This design was run with a modified .lib file in place of the original IHP SG13G2 PDK's. Gate delays, capacitances and power were changed (see the excerpt below), so these are not the results of the original IHP SG13G2. The PDK's .lef, .gds and wire RC files are unchanged.

**config.mk**
```make
export PLATFORM = ihp-sg13g2
export DESIGN_NAME = click_mem_sequencer
export DESIGN_NICKNAME = d
export VERILOG_FILES = /design/src/rtl/click_pkg.sv /design/src/rtl/click_event_slot.sv /design/src/rtl/click_mem_sequencer.sv
export SDC_FILE = /design/constraint.sdc
export NUM_CORES = 1
export LEC_CHECK = 0
export ABC_AREA = 1
export ABC_CLOCK_PERIOD_IN_PS = 4100
export BUFFER_PORTS_ARGS = -buffer_cell sg13g2_buf_4
export CAP_MARGIN = 20
export CORE_ASPECT_RATIO = 0.75
export CORE_UTILIZATION = 52
export CTS_BUF_LIST = sg13g2_buf_8
export CTS_CLUSTER_DIAMETER = 120
export DETAILED_ROUTE_END_ITERATION = 7
export LIB_FILES = /design/modified/sg13g2_stdcell_typ_1p20V_25C.lib
export MAX_ROUTING_LAYER = Metal4
export PLACE_DENSITY = 0.78
export SLEW_MARGIN = 20
export SYNTH_ARGS = -nofsm -noshare
export SYNTH_HDL_FRONTEND = slang
export SYNTH_HIERARCHICAL = 1
export SYNTH_SLANG_ARGS = --single-unit
```
**constraint.sdc**
```tcl
create_clock -name clk -period 4.1 [get_ports clk]
set_clock_uncertainty 0.1 [all_clocks]
set_input_delay 1.23 -clock clk [delete_from_list [all_inputs] [get_ports clk]]
set_output_delay 1.23 -clock clk [all_outputs]
set_load 0.01 [all_outputs]
```
**src/rtl/click_pkg.sv**
```systemverilog
// Shared definitions for the click-driven SDRAM demo sequencer.
// Provides the sequencer FSM state encoding, the pending-event codes exchanged
// between the event slot and the sequencer, and the default widths.
package click_pkg;

    localparam int unsigned DEF_HADDR_WIDTH   = 24;
    localparam int unsigned DEF_DATA_WIDTH    = 16;
    localparam int unsigned DEF_TIMEOUT_WIDTH = 8;
    localparam logic [15:0] DEF_PATTERN       = 16'hA5A5;

    typedef enum logic [2:0] {
        ST_IDLE    = 3'd0,
        ST_WR_REQ  = 3'd1,
        ST_WR_WAIT = 3'd2,
        ST_RD_REQ  = 3'd3,
        ST_RD_WAIT = 3'd4
    } state_e;

    typedef logic [1:0] ev_t;

    localparam ev_t EV_NONE = 2'd0;
    localparam ev_t EV_WR   = 2'd1;
    localparam ev_t EV_RD   = 2'd2;

endpackage

```
**src/rtl/click_event_slot.sv**
```systemverilog
// One-entry pending-event register between the click detector and the
// sequencer FSM. Merges single/double pulses (double wins), stores an event
// only when the slot is empty or being consumed this cycle, and raises a
// sticky overflow flag when an event has to be dropped.
//
// Ports:
//   clk_i       system clock
//   rst_i       asynchronous active-high reset
//   single_i    single-click pulse
//   double_i    double-click pulse
//   consume_i   sequencer takes the pending event this cycle
//   event_o     pending event code (EV_NONE / EV_WR / EV_RD)
//   overflow_o  sticky: an event was dropped
module click_event_slot
    import click_pkg::*;
(
    input  logic clk_i,
    input  logic rst_i,
    input  logic single_i,
    input  logic double_i,
    input  logic consume_i,
    output ev_t  event_o,
    output logic overflow_o
);

    ev_t  slot_q, slot_d;
    ev_t  new_ev;
    logic overflow_q, overflow_d;
    logic slot_free;

    always_comb begin
        new_ev = EV_NONE;
        if (double_i) begin
            new_ev = EV_RD;
        end else if (single_i) begin
            new_ev = EV_WR;
        end

        // A slot being consumed this cycle can accept the new event directly.
        slot_free  = (slot_q == EV_NONE) || consume_i;
        slot_d     = consume_i ? EV_NONE : slot_q;
        overflow_d = overflow_q;

        if (new_ev != EV_NONE) begin
            if (slot_free) begin
                slot_d = new_ev;
            end else begin
                overflow_d = 1'b1;
            end
        end
    end

    always_ff @(posedge clk_i or posedge rst_i) begin
        if (rst_i) begin
            slot_q     <= EV_NONE;
            overflow_q <= 1'b0;
        end else begin
            slot_q     <= slot_d;
            overflow_q <= overflow_d;
        end
    end

    assign event_o    = slot_q;
    assign overflow_o = overflow_q;

endmodule

```
**src/rtl/click_mem_sequencer.sv**
```systemverilog
// Turns single/double click pulses into SDRAM host transactions.
// A single click writes (count ^ PATTERN) to address count and advances count;
// a double click reads back the most recently written address, shows the word
// on the LEDs and flags a sticky mismatch if it differs from what was written.
// A per-state watchdog aborts stuck handshakes and sets a sticky timeout flag.
//
// Ports:
//   clk, rst             clock, asynchronous active-high reset
//   single, double       click pulses (one cycle each)
//   wr_addr/wr_data      write request address/data (registered)
//   wr_enable            write request, held until busy rises
//   rd_addr/rd_enable    read request address / request (registered)
//   rd_data, rd_ready    read data and its valid pulse
//   busy                 controller busy; high while a request is accepted
//   leds                 last word read back
//   mismatch, timeout, overflow   sticky status flags
module click_mem_sequencer
    import click_pkg::*;
#(
    parameter int unsigned            HADDR_WIDTH   = DEF_HADDR_WIDTH,
    parameter int unsigned            DATA_WIDTH    = DEF_DATA_WIDTH,
    parameter logic [DATA_WIDTH-1:0]  PATTERN       = DATA_WIDTH'(DEF_PATTERN),
    parameter int unsigned            TIMEOUT_WIDTH = DEF_TIMEOUT_WIDTH
) (
    input  logic                   clk,
    input  logic                   rst,
    input  logic                   single,
    input  logic                   double,
    output logic [HADDR_WIDTH-1:0] wr_addr,
    output logic [DATA_WIDTH-1:0]  wr_data,
    output logic                   wr_enable,
    output logic [HADDR_WIDTH-1:0] rd_addr,
    output logic                   rd_enable,
    input  logic [DATA_WIDTH-1:0]  rd_data,
    input  logic                   rd_ready,
    input  logic                   busy,
    output logic [DATA_WIDTH-1:0]  leds,
    output logic                   mismatch,
    output logic                   timeout,
    output logic                   overflow
);

    // Expire as the count steps onto all-ones, i.e. after 2^W-1 cycles in a state.
    localparam logic [TIMEOUT_WIDTH-1:0] WD_LAST = ~TIMEOUT_WIDTH'(1);

    ev_t  pending;
    logic consume;
    logic wd_expire;

    state_e                   state_q, state_d;
    logic [HADDR_WIDTH-1:0]   wr_count_q, wr_count_d;
    logic [DATA_WIDTH-1:0]    last_data_q, last_data_d;
    logic [TIMEOUT_WIDTH-1:0] wd_q, wd_d;
    logic                     wr_en_q, wr_en_d;
    logic                     rd_en_q, rd_en_d;
    logic [HADDR_WIDTH-1:0]   wr_addr_q, wr_addr_d;
    logic [DATA_WIDTH-1:0]    wr_data_q, wr_data_d;
    logic [HADDR_WIDTH-1:0]   rd_addr_q, rd_addr_d;
    logic [DATA_WIDTH-1:0]    leds_q, leds_d;
    logic                     mismatch_q, mismatch_d;
    logic                     timeout_q, timeout_d;

    click_event_slot u_slot (
        .clk_i      (clk),
        .rst_i      (rst),
        .single_i   (single),
        .double_i   (double),
        .consume_i  (consume),
        .event_o    (pending),
        .overflow_o (overflow)
    );

    always_comb begin
        state_d     = state_q;
        wr_count_d  = wr_count_q;
        last_data_d = last_data_q;
        wr_en_d     = wr_en_q;
        rd_en_d     = rd_en_q;
        wr_addr_d   = wr_addr_q;
        wr_data_d   = wr_data_q;
        rd_addr_d   = rd_addr_q;
        leds_d      = leds_q;
        mismatch_d  = mismatch_q;
        timeout_d   = timeout_q;
        consume     = 1'b0;
        wd_expire   = (state_q != ST_IDLE) && (wd_q == WD_LAST);

        if (wd_expire) begin
            // Abort whatever handshake is stuck; an unaccepted write leaves wr_count alone.
            timeout_d = 1'b1;
            wr_en_d   = 1'b0;
            rd_en_d   = 1'b0;
            state_d   = ST_IDLE;
        end else begin
            case (state_q)
                ST_IDLE: begin
                    if (pending == EV_WR) begin
                        consume   = 1'b1;
                        state_d   = ST_WR_REQ;
                        wr_en_d   = 1'b1;
                        wr_addr_d = wr_count_q;
                        wr_data_d = DATA_WIDTH'(wr_count_q) ^ PATTERN;
                    end else if (pending == EV_RD) begin
                        consume   = 1'b1;
                        state_d   = ST_RD_REQ;
                        rd_en_d   = 1'b1;
                        rd_addr_d = (wr_count_q == '0) ? '0 : wr_count_q - 1'b1;
                    end
                end
                ST_WR_REQ: begin
                    if (busy) begin
                        wr_en_d     = 1'b0;
                        last_data_d = wr_data_q;
                        wr_count_d  = wr_count_q + 1'b1;
                        state_d     = ST_WR_WAIT;
                    end
                end
                ST_WR_WAIT: begin
                    if (!busy) begin
                        state_d = ST_IDLE;
                    end
                end
                ST_RD_REQ: begin
                    if (busy) begin
                        rd_en_d = 1'b0;
                        state_d = ST_RD_WAIT;
                    end
                end
                ST_RD_WAIT: begin
                    if (rd_ready) begin
                        leds_d = rd_data;
                        // Nothing has been written yet, so there is no reference word.
                        if ((wr_count_q != '0) && (rd_data != last_data_q)) begin
                            mismatch_d = 1'b1;
                        end
                        state_d = ST_IDLE;
                    end
                end
                default: begin
                    wr_en_d = 1'b0;
                    rd_en_d = 1'b0;
                    state_d = ST_IDLE;
                end
            endcase
        end

        // Watchdog restarts on every state entry and only runs outside IDLE.
        if ((state_d != state_q) || (state_q == ST_IDLE)) begin
            wd_d = '0;
        end else begin
            wd_d = wd_q + 1'b1;
        end
    end

    always_ff @(posedge clk or posedge rst) begin
        if (rst) begin
            state_q     <= ST_IDLE;
            wr_count_q  <= '0;
            last_data_q <= '0;
            wd_q        <= '0;
            wr_en_q     <= 1'b0;
            rd_en_q     <= 1'b0;
            wr_addr_q   <= '0;
            wr_data_q   <= '0;
            rd_addr_q   <= '0;
            leds_q      <= '0;
            mismatch_q  <= 1'b0;
            timeout_q   <= 1'b0;
        end else begin
            state_q     <= state_d;
            wr_count_q  <= wr_count_d;
            last_data_q <= last_data_d;
            wd_q        <= wd_d;
            wr_en_q     <= wr_en_d;
            rd_en_q     <= rd_en_d;
            wr_addr_q   <= wr_addr_d;
            wr_data_q   <= wr_data_d;
            rd_addr_q   <= rd_addr_d;
            leds_q      <= leds_d;
            mismatch_q  <= mismatch_d;
            timeout_q   <= timeout_d;
        end
    end

    assign wr_addr   = wr_addr_q;
    assign wr_data   = wr_data_q;
    assign wr_enable = wr_en_q;
    assign rd_addr   = rd_addr_q;
    assign rd_enable = rd_en_q;
    assign leds      = leds_q;
    assign mismatch  = mismatch_q;
    assign timeout   = timeout_q;

endmodule

```
**ihp-sg13g2_excerpts/config.mk**
```make
# From ihp-sg13g2/config.mk (excerpt)
# The design's config.mk overrides what is set with ?=.
export DONT_USE_CELLS += \
sg13g2_lgcp_1 \
sg13g2_sighold \
sg13g2_slgcp_1 \
sg13g2_dfrbp_2
export CORE_MARGIN ?= 17.5
export PLACE_DENSITY ?= 0.65
export MIN_ROUTING_LAYER    ?= Metal2
export MAX_ROUTING_LAYER    ?= Metal5
```
**ihp-sg13g2_excerpts/tech.lef**
```lef
# From ihp-sg13g2/lef/sg13g2_tech.lef (excerpt)
LAYER Metal2
  TYPE ROUTING ;
  DIRECTION VERTICAL ;
  PITCH 0.48 ;
  WIDTH 0.20 ;
END Metal2
LAYER Metal3
  TYPE ROUTING ;
  DIRECTION HORIZONTAL ;
  PITCH 0.42 ;
  WIDTH 0.20 ;
END Metal3
LAYER Metal4
  TYPE ROUTING ;
  DIRECTION VERTICAL ;
  PITCH 0.48 ;
  WIDTH 0.20 ;
END Metal4
LAYER Metal5
  TYPE ROUTING ;
  DIRECTION HORIZONTAL ;
  PITCH 0.42 ;
  WIDTH 0.20 ;
END Metal5
# From ihp-sg13g2/lef/sg13g2_stdcell.lef (excerpt)
SITE CoreSite
  CLASS CORE ;
  SIZE 0.48 BY 3.78 ;
END CoreSite
```
**ihp-sg13g2_excerpts/setRC.tcl**
```tcl
# From ihp-sg13g2/setRC.tcl (excerpt)
# Resistance in kohm and capacitance in pF, per um of wire. Final timing uses extracted values instead.
set_layer_rc -layer Metal2 -resistance 2.53519E-03 -capacitance 1.69121E-04
set_layer_rc -layer Metal3 -resistance 1.54329E-03 -capacitance 1.82832E-04
set_layer_rc -layer Metal4 -resistance 6.31424E-04 -capacitance 1.66454E-04
set_layer_rc -layer Metal5 -resistance 6.84051E-04 -capacitance 8.57431E-05
set_wire_rc -signal -resistance 2.07259E-03 -capacitance 1.73072E-04
set_wire_rc -clock -resistance 2.48603E-03 -capacitance 1.44812E-04
```
**ihp-sg13g2_excerpts/modified/cells.lib**
```liberty
/* modified .lib: these are not the original PDK's values */
/* Excerpt of the modified library that the flow read. Cells: for some kinds of gate, the type with
   the most total area after synthesis of the first run. It also covers part of the worst setup path
   after synthesis of the first run. Some of that path's arcs have their delay table, with only the
   index points near the path's slews and loads. Where several tables fit an arc's edges, the
   slowest sets its delay; tables that set no delay on this path are left out. Further tables are
   examples, with their first few index points only. Everything else is left out. */
/* /design/modified/sg13g2_stdcell_typ_1p20V_25C.lib (modified) */
library (sg13g2_stdcell_typ_1p20V_25C) {
  delay_model : table_lookup;
  capacitive_load_unit (1,pf);
  leakage_power_unit : "1pW";
  time_unit : "1ns";
  voltage_unit : "1V";
  nom_voltage : 1.2;
  power_lut_template (POWER_7x7ds1) {
    variable_1 : input_transition_time;
    variable_2 : total_output_net_capacitance;
  }
  lu_table_template (TIMING_DELAY_7x7ds1) {
    variable_1 : input_net_transition;
    variable_2 : total_output_net_capacitance;
  }
  power_lut_template (passive_POWER_7x1ds1) {
    variable_1 : input_transition_time;
  }
  cell (sg13g2_a21oi_1) {
    area : 9.072;
    cell_leakage_power : 99.595;
    pin (Y) {
      direction : "output";
      function : "!((A1*A2)+B1)";
      timing () {
        related_pin : "A1";
        timing_sense : negative_unate;
        timing_type : combinational;
        cell_rise (TIMING_DELAY_7x7ds1) {
          index_1 ("0.0186, 0.0966, 0.174");
          index_2 ("0.001, 0.0234, 0.039");
          values ( \
            "0.0337753, 0.128666, 0.19349", \
            "0.0523064, 0.152037, 0.217166", \
            "0.0624504, 0.171685, 0.237643" \
          );
        }
      }
    }
    pin (A1) {
      direction : "input";
      capacitance : 0.00388796;
    }
    pin (A2) {
      direction : "input";
      capacitance : 0.00393384;
    }
    pin (B1) {
      direction : "input";
      capacitance : 0.00371299;
    }
  }
  cell (sg13g2_and2_1) {
    area : 9.072;
    cell_leakage_power : 145.867;
    pin (X) {
      direction : "output";
      function : "(A*B)";
      timing () {
        related_pin : "A";
        timing_sense : positive_unate;
        timing_type : combinational;
        cell_rise (TIMING_DELAY_7x7ds1) {
          index_1 ("0.0186, 0.0966, 0.174");
          index_2 ("0.001, 0.0234, 0.039");
          values ( \
            "0.0669605, 0.136433, 0.180573", \
            "0.0994721, 0.169927, 0.213991", \
            "0.120807, 0.192097, 0.236388" \
          );
        }
      }
    }
    pin (A) {
      direction : "input";
      capacitance : 0.00216118;
    }
    pin (B) {
      direction : "input";
      capacitance : 0.0021557;
    }
  }
  cell (sg13g2_buf_1) {
    area : 7.2576;
    cell_leakage_power : 136.793;
    pin (X) {
      direction : "output";
      function : "A";
    }
    pin (A) {
      direction : "input";
      capacitance : 0.0024671;
    }
  }
  cell (sg13g2_buf_4) {
    area : 14.5152;
    pin (X) {
      direction : "output";
      function : "A";
      timing () {
        related_pin : "A";
        timing_sense : positive_unate;
        timing_type : combinational;
        cell_fall (TIMING_DELAY_7x7ds1) {
          index_1 ("0.0186, 0.0966");
          index_2 ("0.001, 0.0936");
          values ( \
            "0.0793046, 0.16084", \
            "0.126803, 0.20962" \
          );
        }
      }
    }
    pin (A) {
      direction : "input";
      capacitance : 0.00403534;
    }
  }
  cell (sg13g2_dfrbpq_1) {
    area : 48.9888;
    cell_leakage_power : 735.143;
    pin (Q) {
      direction : "output";
      function : "IQ";
      timing () {
        related_pin : "CLK";
        timing_sense : non_unate;
        timing_type : rising_edge;
        cell_rise (TIMING_DELAY_7x7ds1) {
          index_1 ("0.0186, 0.0966");
          index_2 ("0.001, 0.0234, 0.039");
          values ( \
            "0.12036, 0.170598, 0.203951", \
            "0.14929, 0.199971, 0.233413" \
          );
        }
      }
    }
    pin (CLK) {
      direction : "input";
      capacitance : 0.00301895;
      internal_power () {
        rise_power (passive_POWER_7x1ds1) {
          index_1 ("0.0186, 0.0966, 0.174");
          values ( \
            "0.0199947, 0.0192955, 0.0193433" \
          );
        }
      }
    }
    pin (D) {
      direction : "input";
      capacitance : 0.00154739;
    }
    pin (RESET_B) {
      direction : "input";
      capacitance : 0.00554446;
    }
    ff (IQ,IQN) {
      clear : "RESET_B'";
      clocked_on : "CLK";
      next_state : "D";
    }
  }
  cell (sg13g2_inv_1) {
    area : 5.4432;
    cell_leakage_power : 92.6147;
    pin (Y) {
      direction : "output";
      function : "!(A)";
      timing () {
        related_pin : "A";
        timing_sense : negative_unate;
        timing_type : combinational;
        cell_fall (TIMING_DELAY_7x7ds1) {
          index_1 ("0.0186, 0.0966, 0.174");
          index_2 ("0.001, 0.0234");
          values ( \
            "0.0228664, 0.0829704", \
            "0.0456368, 0.135527", \
            "0.0579678, 0.174679" \
          );
        }
      }
    }
    pin (A) {
      direction : "input";
      capacitance : 0.00378503;
    }
  }
  cell (sg13g2_mux2_1) {
    area : 18.144;
    cell_leakage_power : 347.338;
    pin (X) {
      direction : "output";
      function : "(!S*A0)+(S*A1)";
      timing () {
        related_pin : "A0";
        timing_sense : positive_unate;
        timing_type : combinational;
        cell_rise (TIMING_DELAY_7x7ds1) {
          index_1 ("0.0186, 0.0966");
          index_2 ("0.001, 0.0234");
          values ( \
            "0.0645429, 0.122237", \
            "0.0935559, 0.151521" \
          );
        }
      }
    }
    pin (A0) {
      direction : "input";
      capacitance : 0.00269713;
    }
    pin (A1) {
      direction : "input";
      capacitance : 0.00279807;
    }
    pin (S) {
      direction : "input";
      capacitance : 0.0048988;
    }
  }
  cell (sg13g2_nand2_1) {
    area : 7.2576;
    cell_leakage_power : 98.3072;
    pin (Y) {
      direction : "output";
      function : "!(A*B)";
      internal_power () {
        related_pin : "B";
        rise_power (POWER_7x7ds1) {
          index_1 ("0.0186, 0.0966, 0.174");
          index_2 ("0.001, 0.0234, 0.039");
          values ( \
            "0.00235932, 0.00253777, 0.00250792", \
            "0.00217481, 0.00237313, 0.00237941", \
            "0.00231552, 0.00229854, 0.00234342" \
          );
        }
      }
    }
    pin (A) {
      direction : "input";
      capacitance : 0.0032611;
    }
    pin (B) {
      direction : "input";
      capacitance : 0.00336528;
    }
  }
  cell (sg13g2_nand4_1) {
    area : 10.8864;
    pin (Y) {
      direction : "output";
      function : "!(A*B*C*D)";
      timing () {
        related_pin : "A";
        timing_sense : negative_unate;
        timing_type : combinational;
        cell_fall (TIMING_DELAY_7x7ds1) {
          index_1 ("0.0186, 0.0966, 0.174");
          index_2 ("0.001, 0.0234");
          values ( \
            "0.0497137, 0.205503", \
            "0.0724569, 0.234466", \
            "0.0884816, 0.263388" \
          );
        }
      }
    }
    pin (A) {
      direction : "input";
      capacitance : 0.00324426;
    }
    pin (B) {
      direction : "input";
      capacitance : 0.00340168;
    }
    pin (C) {
      direction : "input";
      capacitance : 0.00342285;
    }
    pin (D) {
      direction : "input";
      capacitance : 0.00338925;
    }
  }
  cell (sg13g2_nor2_1) {
    area : 7.2576;
    cell_leakage_power : 101.167;
    pin (Y) {
      direction : "output";
      function : "!(A+B)";
    }
    pin (A) {
      direction : "input";
      capacitance : 0.00322312;
    }
    pin (B) {
      direction : "input";
      capacitance : 0.0030942;
    }
  }
  cell (sg13g2_nor2b_2) {
    area : 12.7008;
    pin (Y) {
      direction : "output";
      function : "!(A+!B_N)";
      timing () {
        related_pin : "A";
        timing_sense : negative_unate;
        timing_type : combinational;
        cell_rise (TIMING_DELAY_7x7ds1) {
          index_1 ("0.0966, 0.174, 0.3294");
          index_2 ("0.001, 0.0468");
          values ( \
            "0.0518184, 0.204265", \
            "0.0623202, 0.23818", \
            "0.0769129, 0.296601" \
          );
        }
      }
    }
    pin (A) {
      direction : "input";
      capacitance : 0.00601195;
    }
    pin (B_N) {
      direction : "input";
      capacitance : 0.0028413;
    }
  }
  cell (sg13g2_o21ai_1) {
    area : 9.072;
    cell_leakage_power : 115.242;
    pin (Y) {
      direction : "output";
      function : "!((A1+A2)*B1)";
      timing () {
        related_pin : "A1";
        timing_sense : negative_unate;
        timing_type : combinational;
        cell_rise (TIMING_DELAY_7x7ds1) {
          index_1 ("0.0186, 0.0966");
          index_2 ("0.001, 0.0234");
          values ( \
            "0.0668415, 0.223627", \
            "0.0953483, 0.256032" \
          );
        }
      }
    }
    pin (A1) {
      direction : "input";
      capacitance : 0.00316926;
    }
    pin (A2) {
      direction : "input";
      capacitance : 0.00314016;
    }
    pin (B1) {
      direction : "input";
      capacitance : 0.00301705;
    }
  }
  cell (sg13g2_xnor2_1) {
    area : 14.5152;
    cell_leakage_power : 319.418;
    pin (Y) {
      direction : "output";
      function : "!(A^B)";
      timing () {
        related_pin : "B";
        timing_sense : positive_unate;
        timing_type : combinational;
        when : "A";
        cell_rise (TIMING_DELAY_7x7ds1) {
          index_1 ("0.0186, 0.0966");
          index_2 ("0.001, 0.0234");
          values ( \
            "0.0469696, 0.0930782", \
            "0.0692284, 0.116377" \
          );
        }
      }
      internal_power () {
        related_pin : "B";
        rise_power (POWER_7x7ds1) {
          index_1 ("0.0186, 0.0966");
          index_2 ("0.001, 0.0234, 0.039");
          values ( \
            "0.00851149, 0.00847611, 0.00828301", \
            "0.00815069, 0.00831938, 0.00827839" \
          );
        }
      }
    }
    pin (A) {
      direction : "input";
      capacitance : 0.00685858;
    }
    pin (B) {
      direction : "input";
      capacitance : 0.00620774;
    }
  }
}
```
(results with the modified .lib)
After elaboration in Yosys (flattened, before gate mapping)
Index checks and enable logic that the tools add are counted.
{"block": "op_classes", "add_sub_neg": 3, "n_eq_ne": 16, "n_mux": 27, "bitwise_logic": 4, "n_reduce_logical": 20}
{"operator": "adder 24 x 1 -> 24 bit, second input constant", "count": 1}
{"operator": "zero test 24 bit", "count": 1}
{"operator": "two-way mux 24 bit", "count": 1}
{"operator": "nonzero test 24 bit", "count": 1}
{"operator": "subtractor 24 x 1 -> 24 bit, second input constant", "count": 1}
{"operator": "two-way mux 3 bit", "count": 7}
{"operator": "!= test 16 bit", "count": 1}
{"operator": "!= test 3 bit, second input constant", "count": 5}
{"operator": "case mux 3 bit (5 select lines)", "count": 1}
{"operator": "AND reduction 3 bit", "count": 4}
{"operator": "AND reduction 4 bit", "count": 3}
{"operator": "two-way mux 1 bit", "count": 11}
{"operator": "adder 8 x 1 -> 8 bit, second input constant", "count": 1}
{"operator": "== test 8 bit, second input constant", "count": 1}
{"operator": "two-way mux 2 bit", "count": 4}
{"operator": "two-way mux 8 bit", "count": 1}
{"operator": "inverter 8 bit", "count": 1}
{"operator": "== test 3 x 2 -> 1 bit, second input constant", "count": 2}
{"operator": "case mux 1 bit (3 select lines)", "count": 2}
{"operator": "OR reduction 3 bit", "count": 2}
{"operator": "!= test 2 x 1 -> 1 bit, second input constant", "count": 2}
{"operator": "== test 3 x 1 -> 1 bit, second input constant", "count": 1}
{"operator": "== test 3 bit, second input constant", "count": 1}
{"operator": "zero test 3 bit", "count": 1}
{"operator": "10 further kinds", "count": 14}
{"block": "totals", "ff_bits": 138, "input_bits": 22, "output_inout_bits": 85, "word_cells": 84}

Logic depth before layout (Yosys ltp)
Gate-level depths: netlist of the first run.
{"block": "logic_depth", "ltp_word": 8, "mapped_depth": 15, "ltp_nobuf": 14}

Hierarchy
The synthesis of the first run kept the hierarchy.
{"module": "click_mem_sequencer", "n_inst": 1, "cells_each": 600, "area_per_inst_um2": 10561.4, "seq_area_each_um2": 6221.6}
{"module": "click_event_slot", "n_inst": 1, "cells_each": 18, "area_per_inst_um2": 270.3, "seq_area_each_um2": 147.0}

Worst setup path before layout of the first run
No wires, ideal clock.
{"block": "synth_timing", "kind": "input-to-reg", "from": "input busy", "to": "register wr_count_q[21]", "setup_ns": 0.093, "arrival_time_ns": 2.439, "required_ns": 3.907, "path_slack_ns": 1.468, "stages": 12, "n_path_buf": 1, "path_cell_list": "inv_1 nor2_1 nand2_1 buf_4 nor3_2 nand4_1 nor2b_2 nand4_1 nor2b_2 nand2_2 nor2_1 xnor2_1"}
{"block": "synth_between", "elab_chain_cells": 1}
{"element": "start: declaration", "line": "click_mem_sequencer.sv:36", "text": "input logic busy,"}
{"element": "AND reduction 3 bit (no source line)"}
{"element": "end signal: assignment", "line": "click_mem_sequencer.sv:171", "text": "wr_count_q <= wr_count_d;"}
{"element": "end: declaration", "line": "click_mem_sequencer.sv:51", "text": "logic [HADDR_WIDTH-1:0] wr_count_q, wr_count_d;"}
No other way between the ends.
A chain may end at the register's enable or synchronous reset.

Worst setup path after layout of the first run
{"block": "layout_timing", "from": "register wr_count_q[3]", "to": "register rd_addr_q[1] (netlist: rd_addr[1])"}
{"block": "layout_between", "elab_chain_cells": 2}
{"element": "zero test 24 bit", "line": "click_mem_sequencer.sv:107", "text": "rd_addr_d = (wr_count_q == '0) ? '0 : wr_count_q - 1'b1;"}
{"element": "two-way mux 24 bit", "line": "click_mem_sequencer.sv:107"}
{"element": "end signal: assignment", "line": "click_mem_sequencer.sv:178", "text": "rd_addr_q <= rd_addr_d;"}
{"element": "end: declaration", "line": "click_mem_sequencer.sv:58", "text": "logic [HADDR_WIDTH-1:0] rd_addr_q, rd_addr_d;"}
No other way between the ends.

Cells and area after synthesis of the first run, for the excerpt's cell types
{"lib_cell": "dfrbpq_1", "count": 130, "total_area_um2": 6368.5}
{"lib_cell": "nand2_1", "count": 101, "total_area_um2": 733.0}
{"lib_cell": "xnor2_1", "count": 45, "total_area_um2": 653.2}
{"lib_cell": "inv_1", "count": 64, "total_area_um2": 348.4}
{"lib_cell": "nor2_1", "count": 46, "total_area_um2": 333.8}
{"lib_cell": "mux2_1", "count": 18, "total_area_um2": 326.6}
{"lib_cell": "o21ai_1", "count": 33, "total_area_um2": 299.4}
{"lib_cell": "a21oi_1", "count": 24, "total_area_um2": 217.7}
{"lib_cell": "buf_1", "count": 27, "total_area_um2": 196.0}
{"lib_cell": "nand4_1", "count": 15, "total_area_um2": 163.3}
{"lib_cell": "nor2b_2", "count": 4, "total_area_um2": 50.8}
{"lib_cell": "buf_4", "count": 3, "total_area_um2": 43.5}
{"lib_cell": "and2_1", "count": 1, "total_area_um2": 9.1}
{"lib_cell": "types not in the excerpt (16)", "count": 107, "total_area_um2": 1088.4}
{"lib_cell": "total", "count": 618, "total_area_um2": 10831.7}

Cell delays on the worst setup path before layout of the first run
No wires, ideal clock.
{"block": "synth_launch", "kind": "input-to-reg", "port_arrival_ns": 1.2300}
{"lib_cell": "inv_1", "pins": "A->Y", "edge_in_out": "rise->fall", "in_slew_ns": 0.0000, "output_load_pF": 0.0127, "cell_delay_ns": 0.0451, "out_arrival_ns": 1.2751}
{"lib_cell": "nor2_1", "pins": "A->Y", "edge_in_out": "fall->rise", "in_slew_ns": 0.0469, "output_load_pF": 0.0066, "cell_delay_ns": 0.0851, "out_arrival_ns": 1.3602}
{"lib_cell": "nand2_1", "pins": "B->Y", "edge_in_out": "rise->fall", "in_slew_ns": 0.0833, "output_load_pF": 0.0039, "cell_delay_ns": 0.0598, "out_arrival_ns": 1.4200}
{"lib_cell": "buf_4", "pins": "A->X", "edge_in_out": "fall->fall", "in_slew_ns": 0.0361, "output_load_pF": 0.0252, "cell_delay_ns": 0.1113, "out_arrival_ns": 1.5313}
{"lib_cell": "nor3_2", "pins": "C->Y", "edge_in_out": "fall->rise", "in_slew_ns": 0.0438, "output_load_pF": 0.0148, "cell_delay_ns": 0.1182, "out_arrival_ns": 1.6496}
{"lib_cell": "nand4_1", "pins": "A->Y", "edge_in_out": "rise->fall", "in_slew_ns": 0.1321, "output_load_pF": 0.0174, "cell_delay_ns": 0.2027, "out_arrival_ns": 1.8522}
{"lib_cell": "nor2b_2", "pins": "A->Y", "edge_in_out": "fall->rise", "in_slew_ns": 0.1996, "output_load_pF": 0.0095, "cell_delay_ns": 0.0988, "out_arrival_ns": 1.9510}
{"lib_cell": "nand4_1", "pins": "A->Y", "edge_in_out": "rise->fall", "in_slew_ns": 0.0856, "output_load_pF": 0.0144, "cell_delay_ns": 0.1656, "out_arrival_ns": 2.1166}
{"lib_cell": "nor2b_2", "pins": "A->Y", "edge_in_out": "fall->rise", "in_slew_ns": 0.1693, "output_load_pF": 0.0159, "cell_delay_ns": 0.1186, "out_arrival_ns": 2.2352}
{"lib_cell": "nand2_2", "pins": "A->Y", "edge_in_out": "rise->fall", "in_slew_ns": 0.1056, "output_load_pF": 0.0092, "cell_delay_ns": 0.0628, "out_arrival_ns": 2.2981}
{"lib_cell": "nor2_1", "pins": "B->Y", "edge_in_out": "fall->rise", "in_slew_ns": 0.0472, "output_load_pF": 0.0062, "cell_delay_ns": 0.0766, "out_arrival_ns": 2.3747}
{"lib_cell": "xnor2_1", "pins": "B->Y", "edge_in_out": "rise->rise", "in_slew_ns": 0.0750, "output_load_pF": 0.0015, "cell_delay_ns": 0.0642, "out_arrival_ns": 2.4389}
{"block": "synth_capture", "arrival_time_ns": 2.4389, "required_ns": 3.9068, "path_slack_ns": 1.4679}

(results with the modified .lib)
==> impl_metrics.yaml, run 1 <==
run_status:
  outcome: "finished with violations"
  violations: "max-fanout violations"
critical_path:
  path_class: "reg2reg"
  slowest_delay_ps: 240
  critPathCaptureType: "flip-flop"
  critPathRequiredTime_ps: 4320
  worstPathArrival_ps: 2850
  slowest_stage: "nand4_1"
  crit_fanout: 8
  path_buf_inv: 4
  crit_path_start_kind: "flip-flop"
  path_cells: "inv_1, nand4_1, nor2_2, nand2_2, nor2_2, nand3_1, nor2b_2, nand4_1, nor2b_2, nand4_1, buf_1, buf_1, buf_1, nand3_1, nand2_1"
  critPathTopFamily: "simple AND/OR/NAND/NOR gates"
power_and_ir_drop:
  swShare: 0.172
  ir_drop_mv: 19.8
  seqPwrFrac: 0.613
  combPwrFrac: 0.176
  power.switching_uw: 1210
  clockPowerShare: 0.211
  p_per_area_nw_per_um2: 518
  static-leakage-power_uw: 0.545
  internal_power_uw: 5810
sta:
  min_period_over_period: 0.643
  finalSetupTns_ps: 0
  clock.fmax_ghz: 0.380
  relSlewSlack: 0.854
  fin_crit_ps: 2630
  hold_ws_ps: 118
  tightest_slew_ps: 366
  finalMaxSlewViolations: 0
  drv_fanout: 1
  rsz0062_at_grt: "false"
  finalSetupViolations: 0
  finalHoldViolations: 0
synthesis:
  ys_seq_area_frac: 0.588
  yosysWarnings: 4
  syn_avg_cell_area_um2: 17.5
  synth_cells: 618
  synthesis.area_um2: 10800
  synth_nets: 640
  synth_cell_types: 29
  synth-seq-cells: 130
finish:
  drive_gt1_frac: 0.224
  nets: 806
  stdcell_area_um2: 13500
  antenna_cells: 0
  utilization: 0.674
  final_common_cell: "dfrbpq_1"
  area_growth_pct: 25.1
  layout_common_cells: "dfrbpq_1 (130), buf_4 (106), nand2_1 (101)"
detailed_routing:
  wirelength_mm: 20.7
  drc: 0
  first_iter_violations: 231
  firstDrtPassIters: 4
  via_per_inst: 5.96
  avgRoutedWirePerCell_um: 26.4
  ant_nets: 0
  num_vias: 4673
grt:
  track_usage: 0.124
  grt_pass1_wl_mm: 34.1
  gr-total-overflow: 0
  antenna_found_initial: 0
  grt_pass1_vias: 5034
  grt_start_max_net_pins: 17
worst_hold_path:
  hold_path_class: "reg2reg"
floorplanning:
  die_w_um: 202
  row_count: 32
  coreArea_um2: 20100
  tapCellCount: 0
  dieArea_um2: 32300
  fp.dieH_um: 160
  num_io_pins: 107
  start_util: 0.539
job:
  maxCapViolCount: 0
clocking:
  cts_setup_buffers: 0
  cts_sinks: 130
  root_buffer: "buf_8"
  cts_buffers: 49
  cts_tree: "built"
  clk_latency_ps: 410
  path_clk_slew_ps: 30
  ctsHoldBuffers: 0
  htreeDepth: 5
  cts_max_path_buffers: 3
  post_cts_resized: 0
place:
  dp_hpwl_mm: 16.0
  place.gp.congestion: 0.676
  placed_area_um2: 12400
  numPortBuffers: 106
## sequential cells by signal, indices dropped and copies added, names as in the netlist, 2 cells and up
register        flops
wr_data             8
wd_q                8
u_slot/event_o      2
wr_count_q         24
state_q             3
wr_addr            24
last_data_q        16
rd_addr            24
leds               16
## cell usage after synthesis
cell type    n  area, µm²
nand2_1    101        733
nor2b_2      4       50.8
xnor2_1     45        653
buf_8        2       47.2
xor2_1       3       43.5
buf_1       27        196
nand2b_1    11       99.8
inv_4        1       10.9
and2_1       1       9.07
o21ai_1     33        299
a21oi_1     24        218
a21o_1       9        114
a22oi_1      6       65.1
buf_2        3       27.2
nand3_1     34        308
nor2_1      46        334
inv_1       64        348
nand2_2      4       43.5
mux2_1      18        327
nand3b_1     1       12.7
nor4_1       3       32.7
buf_4        3       43.5
nor3_2       1       16.3
inv_2        3       21.8
nand4_1     15        163
nor3_1      14        127
nor2_2       5       54.4
nor2b_1      7       63.5
dfrbpq_1   130       6370
## area by class of cell
| cell class | instances | area (µm²) |
|---|---|---|
| fill | 936 | 6540 |
| clock buffer | 49 | 1160 |
| clock inverter | 2 | 10.9 |
| sequential | 130 | 6370 |
| inverter | 68 | 381 |
| timing repair buffer | 150 | 1860 |
| multi-input combinational | 385 | 3770 |
## cells by family (layout without fill, tap and decap cells)
family                 Yosys count  in the layout  synth area share
flip-flops                     130            130             0.588
buffers and inverters          103            269            0.0642
XOR/XNOR                        48             48            0.0643
AO/OA/AOI/OAI                   72             72            0.0643
multiplexers                    18             18            0.0302
AND/OR/NAND/NOR                247            247             0.189
## power by group through the flow
| stage | Sequential [µW] | Combinational [µW] | Clock (µW) |
|---|---|---|---|
| floorplan | 4340 | 648 | 0 |
| global placement | 4320 | 1200 | 0 |
| detailed placement | 4330 | 1230 | 0 |
| CTS | 4310 | 1250 | 1490 |
| global route | 4340 | 1350 | 1560 |
| finish | 4300 | 1240 | 1480 |
## metrics by stage
stage | setup slack [ps] | power (µW) | std cells
after CTS | 1460 | 7040 | 784
after global placement | 1200 | 5520 | 733
after global routing | 1160 | 7250 | 784
after detailed placement | 1110 | 5570 | 733
final | 1470 | 7020 | 784
after floorplan | 4.15 | 4990 | 618
## worst register-to-register path, delay by kind of cell, from the launching register on
family / cells / stage delay [ps]
buf+inv: 4 / 810
flops: 1 / 150
simple gates: 11 / 1480
## path summary, 6_finish.rpt
kind                                      startpoint                          end  slack, ps  depth (start not counted)
setup / recovery           wr_count_q[3]$_DFFE_PP0P_       rd_addr[1]$_DFFE_PP0P_       1470                         15
hold / removal                  mismatch$_DFFE_PP0P_         mismatch$_DFFE_PP0P_        120                          1
setup reg to reg           wr_count_q[3]$_DFFE_PP0P_       rd_addr[1]$_DFFE_PP0P_       1470                         15
min in group asynchronous                        rst  u_slot/event_o[0]$_DFF_PP0_       1000                          2
max in group asynchronous                        rst          timeout$_DFFE_PP0P_       1850                          5
hold reg to reg                 mismatch$_DFFE_PP0P_         mismatch$_DFFE_PP0P_        120                          1
## metal layers
metal / wire (µm) / global-route usage / vias up
Metal5: 0 / - / -
Metal4: 438 / 0.000694 / 0
Metal3: 8870 / 0.134 / 81
Metal2: 11400 / 0.235 / 2159
Metal1: - / - / 2433
(Power assumes the default switching activity.)
==> run 2, diff against run 1 <==
ABC_AREA = 0   (was 1)
ABC_CLOCK_PERIOD_IN_PS = 2500   (was 4100)
CORE_UTILIZATION = 58   (was 52)
PLACE_DENSITY = 0.82   (was 0.78)
clock period = 2.5 ns   (was 4.1 ns; I/O delays follow)
(results with the modified .lib)
==> impl_metrics.yaml, run 2 <==
power_and_ir_drop:
  static-leakage-power_uw: 0.470
  power_uw: 10800
  ir_drop_mv: 12.0
  p_per_area_nw_per_um2: 782
detailed_routing:
  avgRoutedWirePerCell_um: 29.5
  wirelength_mm: 21.0
  drc: 0
  num_vias: 4451
  first_iter_violations: 303
  firstDrtPassIters: 4
  ant_nets: 0
  via_per_inst: 6.25
grt:
  gr-total-overflow: 0
  gr-usage-metal3: 0.160
  track_usage: 0.133
  grt.busiest_layer: "Metal2"
  antenna_found_initial: 0
  grt_pass1_wl_mm: 33.5
  use_metal2: 0.229
  grt_start_max_net_pins: 17
  grt_pass1_vias: 4837
  use_metal4: 0
floorplanning:
  row_count: 31
  tapCellCount: 0
  num_io_pins: 107
  fp.dieH_um: 156
  start_util: 0.600
  dieArea_um2: 30500
  die_w_um: 196
  coreArea_um2: 18800
synthesis:
  syn_avg_cell_area_um2: 20.5
  yosysWarnings: 4
  synth_cell_types: 40
  synth_most_common_cell: "dfrbpq_1"
  synth_cells: 549
  synth_top_area_cell: "dfrbpq_1"
  ys_seq_area_frac: 0.565
  synth_common_cells: "dfrbpq_1 (130), mux2_1 (58), nand2_1 (34), o21ai_1 (34), xor2_1 (32)"
  synth_nets: 571
  ys_top_cells_by_area: "dfrbpq_1 (57%), mux2_1 (9.3%), xor2_1 (4.1%)"
  yosysTopAreaCellShare: 0.565
  synthesis.area_um2: 11300
  synth-seq-cells: 130
  synth_ff_type: "dfrbpq_1"
clocking:
  cts_setup_buffers: 0
  cts_sinks: 130
  post_cts_resized: 0
  clk_latency_ps: 410
  htreeDepth: 5
  cts_tree: "built"
  cts_buffers: 49
  path_clk_slew_ps: 40
  cts_max_path_buffers: 3
  ctsHoldBuffers: 0
  root_buffer: "buf_8"
finish:
  layout_common_cells: "dfrbpq_1 (130), buf_4 (106), mux2_1 (58)"
  antenna_cells: 0
  nets: 734
  drive_gt1_frac: 0.250
  area_growth_pct: 22.2
  stdcell_area_um2: 13800
  final_common_cell: "dfrbpq_1"
place:
  placed_area_um2: 12600
  place.gp.congestion: 0.662
  dp_hpwl_mm: 15.6
  numPortBuffers: 106
run_status:
  violations: "max-fanout violations"
  outcome: "finished with violations"
sta:
  rsz0062_at_grt: "false"
  min_period_over_period: 0.728
  finalHoldViolations: 0
  finalSetupTns_ps: 0
  finalMaxSlewViolations: 0
  clock.fmax_ghz: 0.550
  hold_ws_ps: 126
  finalSetupViolations: 0
  tightest_slew_ps: 553
  relSlewSlack: 0.779
  drv_fanout: 1
  fin_crit_ps: 1820
critical_path:
  path_class: "in2reg"
  critPathCaptureType: "flip-flop"
  worstPathArrival_ps: 2030
  crit_path_start_kind: "input pin"
  critPathRequiredTime_ps: 2710
  crit_fanout: 8
job:
  maxCapViolCount: 0
worst_hold_path:
  hold_path_class: "reg2reg"
==> run 2: cell types whose count changed in the layout (fill, tap and decap cells not counted), sizes merged, moves of 22 or more <==
cell   previous run  this run
nand3            34        12
nand2           105        36
xnor2            45        23
mux2             18        59
xor2              3        32
nor2             51        29
inv              70        19
==> run 2: area by class of cell <==
| class | count | area (µm²) |
|---|---|---|
| clock buffers | 49 | 1160 |
| multi-input cells | 351 | 4190 |
| flip-flops and latches | 130 | 6370 |
| repair buffers | 163 | 1950 |
| inverters | 17 | 94.3 |
| fillers | 758 | 5020 |
| clock inverters | 2 | 10.9 |
==> run 2: where the power goes <==
part	switching, µW	internal [µW]
clock	732	1700
sequential	292	6310
combinational	670	1060
==> run 2: routing by layer <==
metal	wire [µm]	vias to the layer above	share of wire
Metal2	10800	2077	0.51
Metal1	-	2305	-
Metal4	383	0	0.018
Metal5	0	-	0
Metal3	9830	69	0.47
==> run 2: stage by stage <==
stage | util | worst slack [ps] | std cells
6_report | 0.733 | 681 | 712
5_1_grt | 0.733 | 566 | 712
4_1_cts | 0.733 | 682 | 712
3_5_place_dp | 0.671 | 316 | 661
3_3_place_gp | 0.671 | 378 | 661
2_1_floorplan | - | 165 | 549
==> run 2: worst paths after layout <==
kind / from / end / slack [ps] / cells after the start
min: state_q[2]$_DFF_PP0_ / state_q[0]$_DFF_PP0_ / 130 / 1
max reg2reg: wr_count_q[1]$_DFFE_PP0P_ / rd_addr[4]$_DFFE_PP0P_ / 730 / 6
min in group asynchronous: rst / u_slot/overflow_o$_DFFE_PP0P_ / 520 / 2
max in group asynchronous: rst / leds[2]$_DFFE_PP0P_ / 1090 / 4
max: busy / last_data_q[10]$_DFFE_PP0P_ / 680 / 7
min reg2reg: state_q[2]$_DFF_PP0_ / state_q[0]$_DFF_PP0_ / 130 / 1
==> run 2: cell families (layout without fill, tap and decap cells) <==
kind of cell,after synthesis,in the layout,share of synthesized area
mux,59,59,0.0951
buf+inv,68,231,0.0633
xor+xnor,55,55,0.0708
compound gates,69,69,0.0624
flops,130,130,0.565
simple gates,168,168,0.143
==> run 2: critical path: stages <==
cell and delay, ps:
buf_4 110, nor2b_1 160, nand2_1 150, nor2_1 120
buf_1 240, buf_1 310, mux2_1 190
==> run 3, diff against run 2 <==
ABC_AREA = 1   (was 0)
ABC_CLOCK_PERIOD_IN_PS = 1900   (was 2500)
CORE_UTILIZATION = 57   (was 58)
PLACE_DENSITY = 0.81   (was 0.82)
clock period = 1.9 ns   (was 2.5 ns; I/O delays follow)
(results with the modified .lib)
==> impl_metrics.yaml, run 3 (synthesis gave the netlist of run 1 again) <==
sta:
  finalMaxSlewViolations: 0
  clock.fmax_ghz: 0.580
  fin_crit_ps: 1720
  relSlewSlack: 0.875
  hold_ws_ps: 117
  min_period_over_period: 0.908
  rsz0062_at_grt: "false"
  finalSetupViolations: 0
  tightest_slew_ps: 314
  finalHoldViolations: 0
  finalSetupTns_ps: 0
  drv_fanout: 1
detailed_routing:
  num_vias: 4803
  ant_nets: 0
  first_iter_violations: 266
  avgRoutedWirePerCell_um: 25.3
  drc: 0
  wl_metal2_mm: 10.7
  via_per_inst: 5.90
  dr_wl_metal4_um: 635
  wirelength_mm: 20.6
  firstDrtPassIters: 4
  route.metal3.wl_mm: 9.30
floorplanning:
  fp.dieH_um: 154
  dieArea_um2: 30000
  start_util: 0.582
  coreArea_um2: 18600
  row_count: 31
  num_io_pins: 107
  die_w_um: 194
  tapCellCount: 0
clocking:
  cts_max_path_buffers: 3
  htreeDepth: 5
  clk_latency_ps: 400
  root_buffer: "buf_8"
  cts_tree: "built"
  path_clk_slew_ps: 30
  cts_sinks: 130
  cts_buffers: 49
critical_path:
  critPathCaptureType: "flip-flop"
  critPathMostFrequentCell: "nand4_1"
  reg2reg_slack_ps: 180
  startpoint: "wr_count_q[2]$_DFFE_PP0P_"
  crit_fanout: 4
  worstPathArrival_ps: 1930
  slowest_delay_ps: 180
  rr_startpoint: "wr_count_q[2]$_DFFE_PP0P_"
  crit_path_start_kind: "flip-flop"
  rr_endpoint: "rd_addr[8]$_DFFE_PP0P_"
  r2r_cells: 14
  worstSetupEndpoint: "rd_addr[8]$_DFFE_PP0P_"
  critPathRequiredTime_ps: 2110
  slowest_stage: "nand4_1"
  path_cells: "inv_2, nand4_1, nor2_2, nand2_2, nor2_2, nand3_1, nor2b_2, nand4_1, nor2b_2, nand4_1, buf_4, buf_1, nand3_1, nand2_1"
  path_class: "reg2reg"
grt:
  gr-total-overflow: 0
  grt_pass1_wl_mm: 33.4
  grt_start_max_net_pins: 17
  antenna_found_initial: 0
  track_usage: 0.131
  grt_pass1_vias: 5123
worst_hold_path:
  hp-start: "mismatch$_DFFE_PP0P_"
  hold_path_class: "reg2reg"
place:
  place.gp.congestion: 0.638
  numPortBuffers: 106
  dp_hpwl_mm: 16.0
run_status:
  outcome: "finished with violations"
  violations: "max-fanout violations"
finish:
  area_growth_pct: 28.1
  final_common_cell: "dfrbpq_1"
  antenna_cells: 0
  nets: 836
  drive_gt1_frac: 0.241
  layout_common_cells: "dfrbpq_1 (128), buf_4 (108), nand2_1 (100)"
job:
  maxCapViolCount: 0
power_and_ir_drop:
  power_uw: 15200
  static-leakage-power_uw: 0.452
  p_per_area_nw_per_um2: 1090
  ir_drop_mv: 8.57
-- run 3: changes by cell type in the layout (fill, tap and decap cells not counted), moves of 22 or more --
cell and delta:
nand2_1 +66, inv_1 +45, mux2_1 -40, xor2_1 -29, nand3_1 +22, xnor2_1 +22
-- run 3: metal layers --
metal,track usage,part of all wire,vias to the layer above
Metal5,-,0,-
Metal4,0.000588,0.031,0
Metal2,0.231,0.52,2193
Metal3,0.156,0.45,118
Metal1,-,-,2492
-- run 3: how the worst min path moves through the flow --
stage / cells past startpoint / slack [ps] / to
final: 1 / 120 / mismatch$_DFFE_PP0P_
after global routing: 1 / 130 / wr_count_q[3]$_DFFE_PP0P_
after CTS: 1 / 120 / mismatch$_DFFE_PP0P_
after detailed placement: 1 / 110 / mismatch$_DFFE_PP0P_
after global placement: 1 / 110 / mismatch$_DFFE_PP0P_
after floorplan: 1 / 110 / wr_count_q[23]$_DFFE_PP0P_
-- run 3: power breakdown --
group | switching (µW) | total [µW] | internal [µW]
logic | 1230 | 2740 | 1510
registers | 423 | 9260 | 8840
clock network | 938 | 3180 | 2240
-- run 3: timing repair --
action	CTS	global route
gates resized for setup	0	4
hold endpoints to repair	0	0
hold buffers	0	0
setup endpoints to repair	0	14
setup buffers	0	2
-- run 3: metrics by stage --
step / utilization / instances / instance area [µm²] / worst slack (ps)
after floorplan: - / 618 / 10900 / -13.9
after global placement: 0.682 / 761 / 12700 / 59.7
after detailed placement: 0.682 / 761 / 12700 / 13.3
after CTS: 0.744 / 812 / 13900 / 87.9
after global routing: 0.745 / 814 / 13900 / 0.136
final: 0.745 / 814 / 13900 / 176
-- run 3: layout make-up --
cell class,count,area (µm²)
Clock buffer,49,1160
Inverter,68,401
Timing Repair Buffer,180,2160
Clock inverter,2,10.9
Fill cell,789,4740
Multi-Input combinational cell,385,3780
Sequential cell,130,6370
-- run 3: critical path: cells and delay by family (launching register included) --
family / cells / cell delay (ps)
simple gates: 11 / 1010
buf+inv: 3 / 350
flops: 1 / 160
